### config.mk
export PLATFORM = ihp-sg13g2
export DESIGN_NAME = lfsr_gen
export DESIGN_NICKNAME = d
export VERILOG_FILES = /design/src/rtl/lfsr_gen.sv
export SDC_FILE = /design/constraint.sdc
export NUM_CORES = 1
export LEC_CHECK = 0
export BUFFER_PORTS_ARGS = -buffer_cell sg13g2_buf_1
export CORE_MARGIN = 30
export CORE_UTILIZATION = 35
export CTS_BUF_LIST = sg13g2_buf_16
export DETAILED_ROUTE_END_ITERATION = 16
export GPL_TIMING_DRIVEN = 0
export PLACE_DENSITY = 0.63
export SLEW_MARGIN = 5
export SYNTH_ARGS = -nofsm -noshare
export SYNTH_HDL_FRONTEND = slang
export SYNTH_SLANG_ARGS = --single-unit
### constraint.sdc
create_clock -name clk -period 1.5 [get_ports clk]
set_input_delay 0.15 -clock clk [delete_from_list [all_inputs] [get_ports clk]]
set_output_delay 0.15 -clock clk [all_outputs]
set_load 0.005 [all_outputs]
### src/rtl/lfsr_gen.sv
// Parametrised Fibonacci/Galois LFSR with seed loading, all-zero recovery
// and measurement of the step count between returns to the active seed.
module lfsr_gen #(
  parameter int               WIDTH    = 8,
  parameter logic [WIDTH-1:0] FIB_TAPS = 8'hB8,
  parameter logic [WIDTH-1:0] GAL_TAPS = 8'h71,
  parameter logic [WIDTH-1:0] SEED     = 8'h01
) (
  input  logic             clk,
  input  logic             reset,
  input  logic             en,
  input  logic             mode,
  input  logic             load,
  input  logic [WIDTH-1:0] seed_in,
  output logic [WIDTH-1:0] lfsr_out,
  output logic             bit_out,
  output logic             wrap,
  output logic             lockup,
  output logic [WIDTH:0]   period_len
);

  logic [WIDTH-1:0] s_reg, s_next;
  logic [WIDTH-1:0] seed_reg, seed_next;
  logic [WIDTH:0]   cnt_reg, cnt_next, cnt_inc;
  logic [WIDTH:0]   period_reg, period_next;
  logic             wrap_reg, wrap_next;
  logic             lockup_reg, lockup_next;
  logic [WIDTH-1:0] fib_next, gal_next, step_val, load_val;

  assign fib_next = {s_reg[WIDTH-2:0], ^(s_reg & FIB_TAPS)};

  // Galois form: shift left, fold the polynomial in when the MSB falls out.
  genvar gi;
  generate
    for (gi = 0; gi < WIDTH; gi++) begin : g_gal
      if (gi == 0) begin : g_lsb
        assign gal_next[gi] = s_reg[WIDTH-1] & GAL_TAPS[gi];
      end else begin : g_bit
        assign gal_next[gi] = s_reg[gi-1] ^ (s_reg[WIDTH-1] & GAL_TAPS[gi]);
      end
    end
  endgenerate

  always_comb begin
    s_next      = s_reg;
    seed_next   = seed_reg;
    cnt_next    = cnt_reg;
    period_next = period_reg;
    wrap_next   = 1'b0;
    lockup_next = 1'b0;
    step_val    = mode ? gal_next : fib_next;
    // Counter sticks at all-ones so an absurdly long period never aliases.
    cnt_inc     = (&cnt_reg) ? cnt_reg : cnt_reg + 1'b1;
    load_val    = (seed_in != '0) ? seed_in : SEED;

    if (load) begin
      s_next    = load_val;
      seed_next = load_val;
      cnt_next  = '0;
    end else if (en) begin
      if (s_reg == '0) begin
        s_next      = seed_reg;
        cnt_next    = '0;
        lockup_next = 1'b1;
      end else begin
        s_next   = step_val;
        cnt_next = cnt_inc;
        if (step_val == seed_reg) begin
          wrap_next   = 1'b1;
          period_next = cnt_inc;
          cnt_next    = '0;
        end
      end
    end
  end

  always_ff @(posedge clk) begin
    if (!reset) begin
      s_reg      <= SEED;
      seed_reg   <= SEED;
      cnt_reg    <= '0;
      period_reg <= '0;
      wrap_reg   <= 1'b0;
      lockup_reg <= 1'b0;
    end else begin
      s_reg      <= s_next;
      seed_reg   <= seed_next;
      cnt_reg    <= cnt_next;
      period_reg <= period_next;
      wrap_reg   <= wrap_next;
      lockup_reg <= lockup_next;
    end
  end

  assign lfsr_out   = s_reg;
  assign bit_out    = s_reg[WIDTH-1];
  assign wrap       = wrap_reg;
  assign lockup     = lockup_reg;
  assign period_len = period_reg;

endmodule

### ihp-sg13g2_excerpts/config.mk
# Some lines of ihp-sg13g2/config.mk
# The design's config.mk overrides what is set with ?=.
export DONT_USE_CELLS += \
sg13g2_lgcp_1 \
sg13g2_sighold \
sg13g2_slgcp_1 \
sg13g2_dfrbp_2
export CORE_MARGIN ?= 17.5
export PLACE_DENSITY ?= 0.65
export MIN_ROUTING_LAYER    ?= Metal2
export MAX_ROUTING_LAYER    ?= Metal5
### ihp-sg13g2_excerpts/tech.lef
# Some lines of ihp-sg13g2/lef/sg13g2_tech.lef
LAYER Metal1
  TYPE ROUTING ;
  DIRECTION HORIZONTAL ;
  PITCH 0.42 ;
  WIDTH 0.16 ;
END Metal1
LAYER Metal2
  TYPE ROUTING ;
  DIRECTION VERTICAL ;
  PITCH 0.48 ;
  WIDTH 0.20 ;
END Metal2
LAYER Metal3
  TYPE ROUTING ;
  DIRECTION HORIZONTAL ;
  PITCH 0.42 ;
  WIDTH 0.20 ;
END Metal3
LAYER Metal4
  TYPE ROUTING ;
  DIRECTION VERTICAL ;
  PITCH 0.48 ;
  WIDTH 0.20 ;
END Metal4
LAYER Metal5
  TYPE ROUTING ;
  DIRECTION HORIZONTAL ;
  PITCH 0.42 ;
  WIDTH 0.20 ;
END Metal5
# Some lines of ihp-sg13g2/lef/sg13g2_stdcell.lef
SITE CoreSite
  CLASS CORE ;
  SIZE 0.48 BY 3.78 ;
END CoreSite
### ihp-sg13g2_excerpts/setRC.tcl
# Some lines of ihp-sg13g2/setRC.tcl
# Resistance in kohm and capacitance in pF, per um of wire. Final timing uses extracted values instead.
set_layer_rc -layer Metal2 -resistance 2.53519E-03 -capacitance 1.69121E-04
set_layer_rc -layer Metal3 -resistance 1.54329E-03 -capacitance 1.82832E-04
set_layer_rc -layer Metal4 -resistance 6.31424E-04 -capacitance 1.66454E-04
set_layer_rc -layer Metal5 -resistance 6.84051E-04 -capacitance 8.57431E-05
set_wire_rc -signal -resistance 2.07259E-03 -capacitance 1.73072E-04
set_wire_rc -clock -resistance 2.48603E-03 -capacitance 1.44812E-04
### ihp-sg13g2_excerpts/cells.lib
/* An excerpt, not the whole library; the values are those that the flow read. It holds, for a
   selection of cell families, the type with the most instances after synthesis of the first run.
   Some cells of the worst setup path after synthesis of the first run are included. Some of that
   path's arcs have their delay table, with only the index points near the path's slews and loads.
   Where several tables fit an arc's edges, the slowest sets its delay; tables that set no delay on
   this path are left out. Everything else is left out. */
/* ihp-sg13g2/lib/sg13g2_stdcell_typ_1p20V_25C.lib */
library (sg13g2_stdcell_typ_1p20V_25C) {
  delay_model : table_lookup;
  capacitive_load_unit (1,pf);
  leakage_power_unit : "1pW";
  time_unit : "1ns";
  voltage_unit : "1V";
  input_threshold_pct_fall : 50;
  input_threshold_pct_rise : 50;
  nom_temperature : 25;
  nom_voltage : 1.2;
  output_threshold_pct_fall : 50;
  output_threshold_pct_rise : 50;
  slew_lower_threshold_pct_fall : 20;
  slew_lower_threshold_pct_rise : 20;
  slew_upper_threshold_pct_fall : 80;
  slew_upper_threshold_pct_rise : 80;
  operating_conditions (sg13g2_stdcell_typ_1p20V_25C) {
    process : 1;
    temperature : 25;
    voltage : 1.2;
  }
  lu_table_template (TIMING_DELAY_7x7ds1) {
    variable_1 : input_net_transition;
    variable_2 : total_output_net_capacitance;
  }
  cell (sg13g2_a21oi_1) {
    area : 9.072;
    cell_leakage_power : 114.477;
    pin (Y) {
      direction : "output";
      function : "!((A1*A2)+B1)";
      max_capacitance : 0.3;
    }
    pin (A1) {
      direction : "input";
      capacitance : 0.00301392;
    }
    pin (A2) {
      direction : "input";
      capacitance : 0.00304949;
    }
    pin (B1) {
      direction : "input";
      capacitance : 0.00287829;
    }
  }
  cell (sg13g2_and2_1) {
    area : 9.072;
    cell_leakage_power : 137.61;
    pin (X) {
      direction : "output";
      function : "(A*B)";
      max_capacitance : 0.3;
    }
    pin (A) {
      direction : "input";
      capacitance : 0.00254256;
    }
    pin (B) {
      direction : "input";
      capacitance : 0.00253612;
    }
  }
  cell (sg13g2_buf_8) {
    area : 23.5872;
    pin (X) {
      direction : "output";
      function : "A";
      max_capacitance : 2.4;
      timing () {
        related_pin : "A";
        timing_sense : positive_unate;
        timing_type : combinational;
        cell_rise (TIMING_DELAY_7x7ds1) {
          index_1 ("0.0186, 0.0966, 0.174, 0.3294");
          index_2 ("0.001, 0.1872, 0.312");
          values ( \
            "0.0558704, 0.128711, 0.172578", \
            "0.0936785, 0.167695, 0.211413", \
            "0.118276, 0.194256, 0.23788", \
            "0.153844, 0.234287, 0.277558" \
          );
        }
      }
    }
    pin (A) {
      direction : "input";
      capacitance : 0.00856578;
    }
  }
  cell (sg13g2_dfrbpq_1) {
    area : 48.9888;
    cell_leakage_power : 510.516;
    pin (Q) {
      direction : "output";
      function : "IQ";
      max_capacitance : 0.3;
    }
    pin (CLK) {
      direction : "input";
      capacitance : 0.00276968;
    }
    pin (D) {
      direction : "input";
      capacitance : 0.00141962;
    }
    pin (RESET_B) {
      direction : "input";
      capacitance : 0.00508666;
    }
    ff (IQ,IQN) {
      clear : "RESET_B'";
      clocked_on : "CLK";
      next_state : "D";
    }
  }
  cell (sg13g2_mux2_1) {
    area : 18.144;
    pin (X) {
      direction : "output";
      function : "(!S*A0)+(S*A1)";
      max_capacitance : 0.3;
      timing () {
        related_pin : "S";
        timing_sense : negative_unate;
        timing_type : combinational;
        when : "(A0 * !A1)";
        cell_fall (TIMING_DELAY_7x7ds1) {
          index_1 ("0.0186, 0.0966");
          index_2 ("0.001, 0.0234");
          values ( \
            "0.138607, 0.204684", \
            "0.171992, 0.237997" \
          );
        }
      }
    }
    pin (A0) {
      direction : "input";
      capacitance : 0.00278055;
    }
    pin (A1) {
      direction : "input";
      capacitance : 0.00288461;
    }
    pin (S) {
      direction : "input";
      capacitance : 0.00505031;
    }
  }
  cell (sg13g2_nand2_1) {
    area : 7.2576;
    cell_leakage_power : 81.2456;
    pin (Y) {
      direction : "output";
      function : "!(A*B)";
      max_capacitance : 0.3;
    }
    pin (A) {
      direction : "input";
      capacitance : 0.00288593;
    }
    pin (B) {
      direction : "input";
      capacitance : 0.00297812;
    }
  }
  cell (sg13g2_nor4_2) {
    area : 21.7728;
    pin (Y) {
      direction : "output";
      function : "!(A+B+C+D)";
      max_capacitance : 0.6;
      timing () {
        related_pin : "C";
        timing_sense : negative_unate;
        timing_type : combinational;
        cell_rise (TIMING_DELAY_7x7ds1) {
          index_1 ("0.0186, 0.0966, 0.174");
          index_2 ("0.001, 0.0468");
          values ( \
            "0.0914896, 0.366506", \
            "0.115165, 0.392629", \
            "0.13108, 0.416917" \
          );
        }
      }
    }
    pin (A) {
      direction : "input";
      capacitance : 0.00575888;
    }
    pin (B) {
      direction : "input";
      capacitance : 0.00571716;
    }
    pin (C) {
      direction : "input";
      capacitance : 0.00567206;
    }
    pin (D) {
      direction : "input";
      capacitance : 0.00553397;
    }
  }
  cell (sg13g2_xnor2_1) {
    area : 14.5152;
    pin (Y) {
      direction : "output";
      function : "!(A^B)";
      max_capacitance : 0.3;
      timing () {
        related_pin : "A";
        timing_sense : positive_unate;
        timing_type : combinational;
        when : "B";
        cell_fall (TIMING_DELAY_7x7ds1) {
          index_1 ("0.0186, 0.0966");
          index_2 ("0.001, 0.0234");
          values ( \
            "0.071193, 0.16795", \
            "0.106734, 0.203694" \
          );
        }
      }
    }
    pin (A) {
      direction : "input";
      capacitance : 0.00562179;
    }
    pin (B) {
      direction : "input";
      capacitance : 0.00508831;
    }
  }
}
-- Word level (Yosys, flattened, before mapping)
Cells that the tools add are included.
- word-level logic and storage cells: 34
- memory bits (read-only): 0
- latch bits: 0
- RAM bits: 0
- memories kept: 0
- input port bits: 13
- register bits: 36
- $lt $le $gt $ge: 0
- multiplexer cells: 10
- reductions and logical operators: 9
- $mul: 0
- equal/unequal tests: 1
- shift-type cells: 0
- bitwise operators: 7
- divide/modulo/power cells: 0
- $add $sub $neg: 1
- operators with widths (cell ; count):
    8-bit two-way mux ; 4
    9-bit two-way mux ; 3
    9-bit by 1-bit adder with 9-bit output (second input constant) ; 1
    9-bit AND reduction ; 1
    8-bit equality test ; 1
    8-bit logical NOT ; 1
    8-bit nonzero test ; 1
    8-bit XOR reduction ; 1
    7-bit two-way mux ; 1
    1-bit inverter ; 4
    4-bit AND reduction ; 1
    4-bit OR reduction ; 1
    3-bit OR reduction ; 1
    1-bit bitwise XOR ; 3
    1-bit two-way mux ; 2
    2-bit nonzero test ; 1
    2-bit OR reduction ; 1

-- Logic depth before layout (Yosys ltp)
Gate-level depths: netlist of the first run.
- word-level depth: 5
- mapped depth: 7
- depth with buffers taken out: 5

-- Worst setup path after synthesis of the first run
No wires, ideal clock.
- path kind: flip-flop to flip-flop
- from: register s_reg[4], in the netlist lfsr_out[4]
- to: register period_reg[0], in the netlist period_len[0]
- data required time: 1378 ps
- setup slack: 267 ps
- data arrival time: 1112 ps
- stages on the path, launching flop included: 7
- library setup time: 122 ps
- clock period less this slack: 1233 ps
- path through: dfrbpq_1 xnor2_1 mux2_1 xnor2_1 nor4_2 buf_8 mux2_1
- cells in the longest elaborated chain, start to end: 4
- elaborated cells on any way between the ends: 7
- those cells by class: eq/ne (1); mux (1); bitwise (2); reduce/logical (3)
- ends and longest elaborated chain (element ; RTL line ; source):
    start: declaration ; 22 ; logic [WIDTH-1:0] s_reg, s_next;
    start signal: assignment ; 86 ; s_reg <= s_next;
    8-bit XOR reduction / 1-bit bitwise XOR (equally long branches) ; 30, 39 ;
    7-bit two-way mux ; 51 ; step_val = mode ? gal_next : fib_next;
    8-bit equality test ; 68 ; if (step_val == seed_reg) begin
    4-bit AND reduction (no source line) * ; -- ;
    end signal: assignment ; 89 ; period_reg <= period_next;
    end: declaration ; 25 ; logic [WIDTH:0] period_reg, period_next;
Mark *: on every way between the ends. The rest lies on a longest branch, timed or not.
A chain may end at the register's enable or synchronous reset.

-- Worst setup path after layout of the first run
- from: register s_reg[3], in the netlist lfsr_out[3]
- to: register period_reg[0], in the netlist period_len[0]
Same word-level chain as after synthesis.

-- Cells and area after synthesis of the first run, for the excerpt's cell types
- instances and area (cell ; count ; total area (sq um)):
    dfrbpq_1 ; 36 ; 1763.6
    nand2_1 ; 34 ; 246.8
    a21oi_1 ; 27 ; 244.9
    and2_1 ; 24 ; 217.7
    mux2_1 ; 11 ; 199.6
    xnor2_1 ; 9 ; 130.6
    buf_8 ; 2 ; 47.2
    nor4_2 ; 2 ; 43.5
    types not in the excerpt (23) ; 92 ; 883.3
    total ; 237 ; 3777.3

-- Slew, load and delay along the worst setup path after synthesis of the first run
No wires, ideal clock.
- path kind: flip-flop to flip-flop
- clock arrival at the launching flip-flop: 0.0000 ns
- arcs (cell ; pins ; transitions ; slew at the input (ns) ; fanout ; load (pF) ; arc delay (ns) ; output arrival (ns)):
    dfrbpq_1 ; CLK to Q ; rise to rise ; 0.0000 ; 6 ; 0.0280 ; 0.2251 ; 0.2251
    xnor2_1 ; A to Y ; rise to rise ; 0.1214 ; 1 ; 0.0051 ; 0.1234 ; 0.3485
    mux2_1 ; S to X ; rise to fall ; 0.0873 ; 2 ; 0.0106 ; 0.1964 ; 0.5450
    xnor2_1 ; A to Y ; fall to fall ; 0.0567 ; 2 ; 0.0110 ; 0.1320 ; 0.6770
    nor4_2 ; C to Y ; fall to rise ; 0.0861 ; 1 ; 0.0087 ; 0.1586 ; 0.8356
    buf_8 ; A to X ; rise to rise ; 0.1426 ; 9 ; 0.0459 ; 0.1264 ; 0.9620
    mux2_1 ; S to X ; rise to fall ; 0.0412 ; 1 ; 0.0014 ; 0.1496 ; 1.1116
- data arrival time: 1.1116 ns
- data required time: 1.3781 ns
- setup slack: 0.2665 ns

==> impl_results.md, run 1 <==
- Worst r2r src: lfsr_out[3]$_SDFFE_PN0P_
- Die ar.: 26860 um^2
- Hold/Removal Path Class: in2reg
- GP Congestion: 0.5309
- Critical hold path startpoint: seed_in[1]
- Startpoint types: flop
- Cell Area, Synth: 3778 um^2
- Dpl ws: -0.1675 ns
- Worst Path Max Fanout: 8
- Min Clock Period, post-route: 1.431 ns
- Flop-to-flop setup slack: 0.07 ns
- Cell Area, Placed: 4351 um^2
- Max Slew Vio Count: 0
- DP HPWL: 6.047 mm
- Ys flop type: dfrbpq_1
- CTS sink count: 36
- Initial antenna violation count: 0
- Overall Power: 0.002745 W
- Number of DRC markers in iteration 0: 105
- Post-layout util: 0.4584
- Gate Count Post-Synth: 237
- CTS Root Cell: buf_16
- Largest net degree at the start of global routing: 9
- CTS Buffer Depth: 2
- Syn avg cell area: 15.94 um^2
- Commonest cells after routing, fill and taps aside: buf_1, tiehi, nand2_1, dfrbpq_1, a21oi_1
- Switching power: 0.0004636 W
- GRT Util Overall: 0.04221
- Share of cells above drive strength 1: 0.06928
- Clock Pin Slew Worst Setup and Hold Paths: 0.02 ns
- Commonest non-fill, non-tap cell in the layout: buf_1
- Reg2Reg Depth: 9
- Final TNS setup: 0 ns
- Pwr per Cell Area: 568.5 nW/um^2
- Flops & latches, synth: 36
- Register share of total power: 0.494
- Combinational share of power: 0.063
- Sw frac: 0.1689
- DR DRC count: 0
- Width of the chip: 163.9 um
- Clk Latency, worst-skew pair: 0.16 ns
- Num tapcells: 0
- Max-fanout violation count: 0
- FILL cells: 657
- Min setup slack post-route: 0.06920 ns
- Worst endpoint data arrival time: 1.47 ns
- Drt via density: 5.581
- Worst reg2reg endpoint: period_len[0]$_SDFFE_PN0P_
- Final Instance Area: 4828 um^2
- CP max stage delay: 0.20 ns
- Total congestion overflow: 0
- Initial core utilization: 0.3587
- Nets: 343
- Port buffer count: 30
- CP endpoint kind: flop
- RSZ-0062 raised after global routing: no
- TritonRoute pass-1 iters: 4
- Worst Hold End: seed_reg[1]$_SDFFE_PN0P_
- Sequential share of the synthesized area: 0.4669
- Vias in the first global route: 1904
- H-tree depth: 3
- Number of diodes: 0
- Drt wl/cell: 23.70 um
- Lkg Pwr: 378.5 nW
- Cell internal pwr: 0.002281 W
- CTS Buf Count: 9
- Worst EP required: 1.54 ns
- Vias post-DR: 1853
- Slowest CP cell: nor4_2
- Period utilization: 0.9539
- Yosys warns: 1
- Clock Skew: 0.001632 ns
- VDD IR-drop max: 3.256 mV
- Max_cap viols: 0
- CTS tree: done
- Slew margin rel.: 0.8756
- Hold Crit Depth: 3
- Post-route ant nets: 0
- Final Hold Fails: 0
- Multi-input gate area: 1838 um^2
- I/O pins: 33
- Crit. Startpoint: lfsr_out[3]$_SDFFE_PN0P_
- Chip height: 163.9 um
- # rows: 27
- Core Region: 10530 um^2
- Worst path bufs/invs: 4
- Final setup vio count: 0
- Worst Tran Pin Value: 0.3120 ns
- Crit path top cell by count: buf_8
- Critical path class: reg2reg
- Post-synth cell types: 31
- Area taken by flip-flops and latches: 1767 um^2
- Max Fclk: 0.6989 GHz
- Layout area overhead: 27.81%
- Clock power share: 0.443
- Crit-path leading delay family: buffers and inverters
- Outcome: finished, final reports clean
- First-pass GRT wire length: 12.35 mm
- WL final: 7.868 mm
- Crit path cell chain: buf_8 -> buf_2 -> nor2b_1 -> mux2_1 -> xnor2_1 -> nor4_2 -> buf_8 -> buf_8 -> mux2_1
-- worst max path at each step --
stage,endpoint,cells past startpoint
after floorplan,period_len[0]$_SDFFE_PN0P_,6
after global placement,wrap$_SDFF_PP0_,5
after detailed placement,period_len[0]$_SDFFE_PN0P_,10
after CTS,period_len[0]$_SDFFE_PN0P_,9
after global routing,period_len[0]$_SDFFE_PN0P_,9
final,period_len[0]$_SDFFE_PN0P_,9
-- per-layer routing --
metal / wire (um) / vias up / global-route usage
Metal5: 0 / - / 0
Metal4: 160 / 0 / 0
Metal3: 3650 / 26 / 0.07090
Metal2: 4056 / 829 / 0.1010
Metal1: - / 998 / -
-- worst register-to-register path, stage by stage, from the launching register on --
cell	delay, ns
dfrbpq_1	0.19
buf_8	0.08
buf_2	0.10
nor2b_1	0.11
mux2_1	0.13
xnor2_1	0.13
nor4_2	0.20
buf_8	0.12
buf_8	0.08
mux2_1	0.16
-- stage by stage --
| stage | std cells | hold slack (ns) |
|---|---|---|
| floorplan | 272 | 0.2558 |
| detailed placement | 316 | 0.3157 |
| global route | 332 | 0.1898 |
| global placement | 302 | 0.2985 |
| finish | 332 | 0.1908 |
| CTS | 331 | 0.1803 |
-- synth_stat cells, types with 2 or more instances --
| cell type | count | area (um^2) |
|---|---|---|
| nor4_2 | 2 | 43.55 |
| nor3_1 | 3 | 27.22 |
| a21o_1 | 2 | 25.40 |
| nand2_1 | 34 | 246.8 |
| nor4_1 | 3 | 32.66 |
| or2_1 | 2 | 18.14 |
| o21ai_1 | 21 | 190.5 |
| a22oi_1 | 7 | 75.94 |
| or4_1 | 2 | 29.03 |
| a21oi_1 | 27 | 244.9 |
| xor2_1 | 5 | 72.58 |
| and2_1 | 24 | 217.7 |
| inv_1 | 6 | 32.66 |
| nor2_1 | 5 | 36.29 |
| mux2_1 | 11 | 199.6 |
| nand3_1 | 4 | 36.29 |
| and3_1 | 2 | 25.40 |
| dfrbpq_1 | 36 | 1764 |
| nand4_1 | 6 | 65.32 |
| nor2b_1 | 5 | 45.36 |
| buf_8 | 2 | 47.17 |
| buf_1 | 11 | 79.83 |
| xnor2_1 | 9 | 130.6 |
-- power groups by stage --
stage               sequential (W)  clock, W  combinational (W)
floorplan                  0.00136         0           0.000111
global placement           0.00136         0           0.000156
detailed placement         0.00136         0           0.000165
CTS                        0.00136   0.00124           0.000169
global route               0.00136   0.00128           0.000193
finish                     0.00136   0.00122           0.000173
-- cell type report --
| cell class | instances | area share |
|---|---|---|
| multi-input combinational | 180 | 0.3807 |
| sequential | 36 | 0.3660 |
| clock buffer | 9 | 0.08455 |
| timing repair buffer | 47 | 0.07516 |
| tie | 36 | 0.05411 |
| buffer | 14 | 0.02818 |
| inverter | 6 | 0.006764 |
| clock inverter | 4 | 0.004510 |
-- logic make-up after synthesis --
logic type / after synthesis / synth area share
simple gates: 98 / 0.2378
compound gates: 57 / 0.1421
flops: 36 / 0.4669
buf+inv: 20 / 0.04467
xor+xnor: 14 / 0.05380
mux: 11 / 0.05284
other cells: 1 / 0.001921
-- what timing repair did --
action | 4_1_cts | 5_1_grt
pin swaps | 4 | 2
setup buffers | 2 | 1
gates resized for setup | 4 | 4
endpoints found under the setup margin | 8 | 17
hold buffers | 0 | 0
Note: power is estimated with default switching activity, not from simulation.
==> inputs of run 2 (changes only) <==
Clock period 1.5 ns to 1.4 ns, I/O delays scaled along.
==> run 2 against run 1 <==
Final cell count up 3.0%. Combinational power increased by 14%. Clock skew is essentially flat. Sequential share of layout area decreased by 0.62 points. Die area unchanged. Critical path depth down 2. Utilization up 1.0 points. Sequential power grew 7%. Critical endpoint unchanged. Largest cell class unchanged.
==> impl_results.md, run 2 (synthesis results as in run 1) <==
- Width of the chip: 163.9 um (unchanged)
- # rows: 27 (unchanged)
- Placed insts: 316 (unchanged)
- Outcome: finished, final reports clean
- Chip height: 163.9 um (unchanged)
- H-tree depth: 3 (unchanged)
- Min Clock Period, post-route: 1.329 ns (-0.1020 ns)
- Worst reg2reg endpoint: period_len[0]$_SDFFE_PN0P_
- Number of diodes: 0 (unchanged)
- Reg2Reg Depth: 7 (-2)
- Core Region: 10530 um^2 (unchanged)
- Worst endpoint data arrival time: 1.37 ns (-0.10 ns)
- I/O pins: 33 (unchanged)
- Number of DRC markers in iteration 0: 115 (+9.5%)
- Largest net degree at the start of global routing: 9 (unchanged)
- Drt wl/cell: 23.45 um (-1.0%)
- Hold Crit Depth: 3 (unchanged)
- Commonest non-fill, non-tap cell in the layout: buf_1
- Multi-input gate area: 1838 um^2 (unchanged)
- Max Slew Vio Count: 0 (unchanged)
- Port buffer count: 30 (unchanged)
- Finished Layout Cells: 342 (+3.0%)
- Critical hold path startpoint: seed_in[1]
- Initial core utilization: 0.3587 (unchanged)
- CTS sink count: 36 (unchanged)
- CTS Root Cell: buf_16
- Total congestion overflow: 0 (unchanged)
- Commonest cells after routing, fill and taps aside: buf_1, tiehi, nand2_1
- Worst Path Max Fanout: 8 (unchanged)
- Post-route ant nets: 0 (unchanged)
- Num tapcells: 0 (unchanged)
- Die ar.: 26860 um^2 (unchanged)
- Dpl ws: -0.2575 ns (-0.09000 ns)
- Initial antenna violation count: 0 (unchanged)
- Vias post-DR: 1872 (+1.0%)
- Worst Tran Pin Value: 0.3127 ns (+0.0006955 ns)
- Post-CTS Hold Buffers: 0 (unchanged)
- Max-fanout violation count: 0 (unchanged)
- CTS Buf Count: 9 (unchanged)
- TritonRoute pass-1 iters: 4 (unchanged)
- CTS tree: done
- Final setup vio count: 0 (unchanged)
- Pwr per Cell Area: 598.8 nW/um^2 (+5.3%)
- Worst Hold End: seed_reg[1]$_SDFFE_PN0P_
- Clock Pin Slew Worst Setup and Hold Paths: 0.02 ns (about the same)
- Min setup slack post-route: 0.07116 ns (+0.001958 ns)
- CP endpoint kind: flop
- GRT Util Overall: 0.04250 (+0.0002975)
- Slew margin rel.: 0.8753 (about the same)
- Period utilization: 0.9492 (-0.004694)
- Nets: 353 (+2.9%)
- Worst r2r src: lfsr_out[2]$_SDFFE_PN0P_
- Max_cap viols: 0 (unchanged)
- Clock Skew: 0.001644 ns (+0.00001142 ns)
- Layout area overhead: 30.69%
- Flop-to-flop setup slack: 0.07 ns (about the same)
- GP Congestion: 0.5309 (unchanged)
- VDD IR-drop max: 3.928 mV (+21%)
- Share of cells above drive strength 1: 0.08187 (+0.01259)
- Final Hold Fails: 0 (unchanged)
- WL final: 8.021 mm (+1.9%)
- Hold/Removal Path Class: in2reg
- Startpoint types: flop
- CTS Buffer Depth: 2 (unchanged)
- DR DRC count: 0 (unchanged)
- Worst EP required: 1.44 ns (-0.10 ns)
- Vias in the first global route: 1927 (+1.2%)
- RSZ-0062 raised after global routing: no
- Area taken by flip-flops and latches: 1776 um^2 (+0.51%)
- DP HPWL: 6.047 mm (unchanged)
- FILL cells: 655 (-0.30%)
- Critical path class: reg2reg
- Drt via density: 5.474 (-1.9%)
- Clk Latency, worst-skew pair: 0.16 ns (about the same)
- Max Fclk: 0.7525 GHz (+7.7%)
- Lkg Pwr: 372.7 nW (-1.5%)
- First-pass GRT wire length: 12.45 mm (+0.81%)
-- run 2: changes by cell type in the layout (fill, tap and decap cells not counted) --
cell,before,now
buf_1,54,64
dfrbpq_1,34,29
dfrbpq_2,2,7
buf_16,9,10
buf_2,4,3
buf_4,0,1
buf_8,3,2
-- run 2: worst max-delay path by stage --
stage	from	end	depth (start not counted)
finish	lfsr_out[2]$_SDFFE_PN0P_	period_len[0]$_SDFFE_PN0P_	7
global route	lfsr_out[2]$_SDFFE_PN0P_	period_len[0]$_SDFFE_PN0P_	7
CTS	lfsr_out[3]$_SDFFE_PN0P_	lfsr_out[3]$_SDFFE_PN0P_	9
detailed placement	load	period_len[0]$_SDFFE_PN0P_	10
global placement	lfsr_out[7]$_SDFFE_PN0P_	wrap$_SDFF_PP0_	5
floorplan	lfsr_out[4]$_SDFFE_PN0P_	period_len[0]$_SDFFE_PN0P_	6
-- run 2: metal layers --
| metal | global-route usage | share of wire | vias to the layer above | wire [um] |
|---|---|---|---|---|
| Metal4 | 0 | 0.016 | 0 | 131 |
| Metal1 | - | - | 1019 | - |
| Metal5 | 0 | 0 | - | 0 |
| Metal2 | 0.1022 | 0.53 | 827 | 4230 |
| Metal3 | 0.07103 | 0.46 | 26 | 3659 |
-- run 2: per-stage QoR --
step	total power [W]	hold slack, ns	util	instance area [um^2]	TNS (ns)
finish	0.002956	0.1804	0.4687	4937	0
global route	0.003045	0.1798	0.4687	4937	0
CTS	0.002969	0.1703	0.4603	4848	0
detailed placement	0.001637	0.3157	0.4131	4351	-2.291
global placement	0.001629	0.2985	0.4034	4249	-0.01073
floorplan	0.001573	0.2458	-	4032	0
-- run 2: timing repair --
item,in CTS,in global routing
gates resized for setup,9,9
setup buffers,5,9
endpoints found under the setup margin,21,23
pin swaps,4,4
-- run 2: area by class of cell --
cell class	count	area share
buffer	13	0.02279
clock buffer	9	0.08269
clock inverter	4	0.004410
inverter	6	0.006615
multi-input combinational	180	0.3723
sequential	36	0.3598
tie	36	0.05292
timing repair buffer	58	0.09849
-- run 2: worst max-delay path: stages, from the launching register on --
cell      delay [ns]
dfrbpq_2        0.20
xor2_1          0.12
nor4_2          0.17
nand4_1         0.19
nor4_2          0.17
buf_8           0.12
buf_16          0.07
mux2_1          0.16
-- run 2: where the power goes --
part           switching [W]  internal (W)
clock network       0.000365      0.000940
logic               0.000114     0.0000834
registers          0.0000239       0.00143
total               0.000502       0.00245
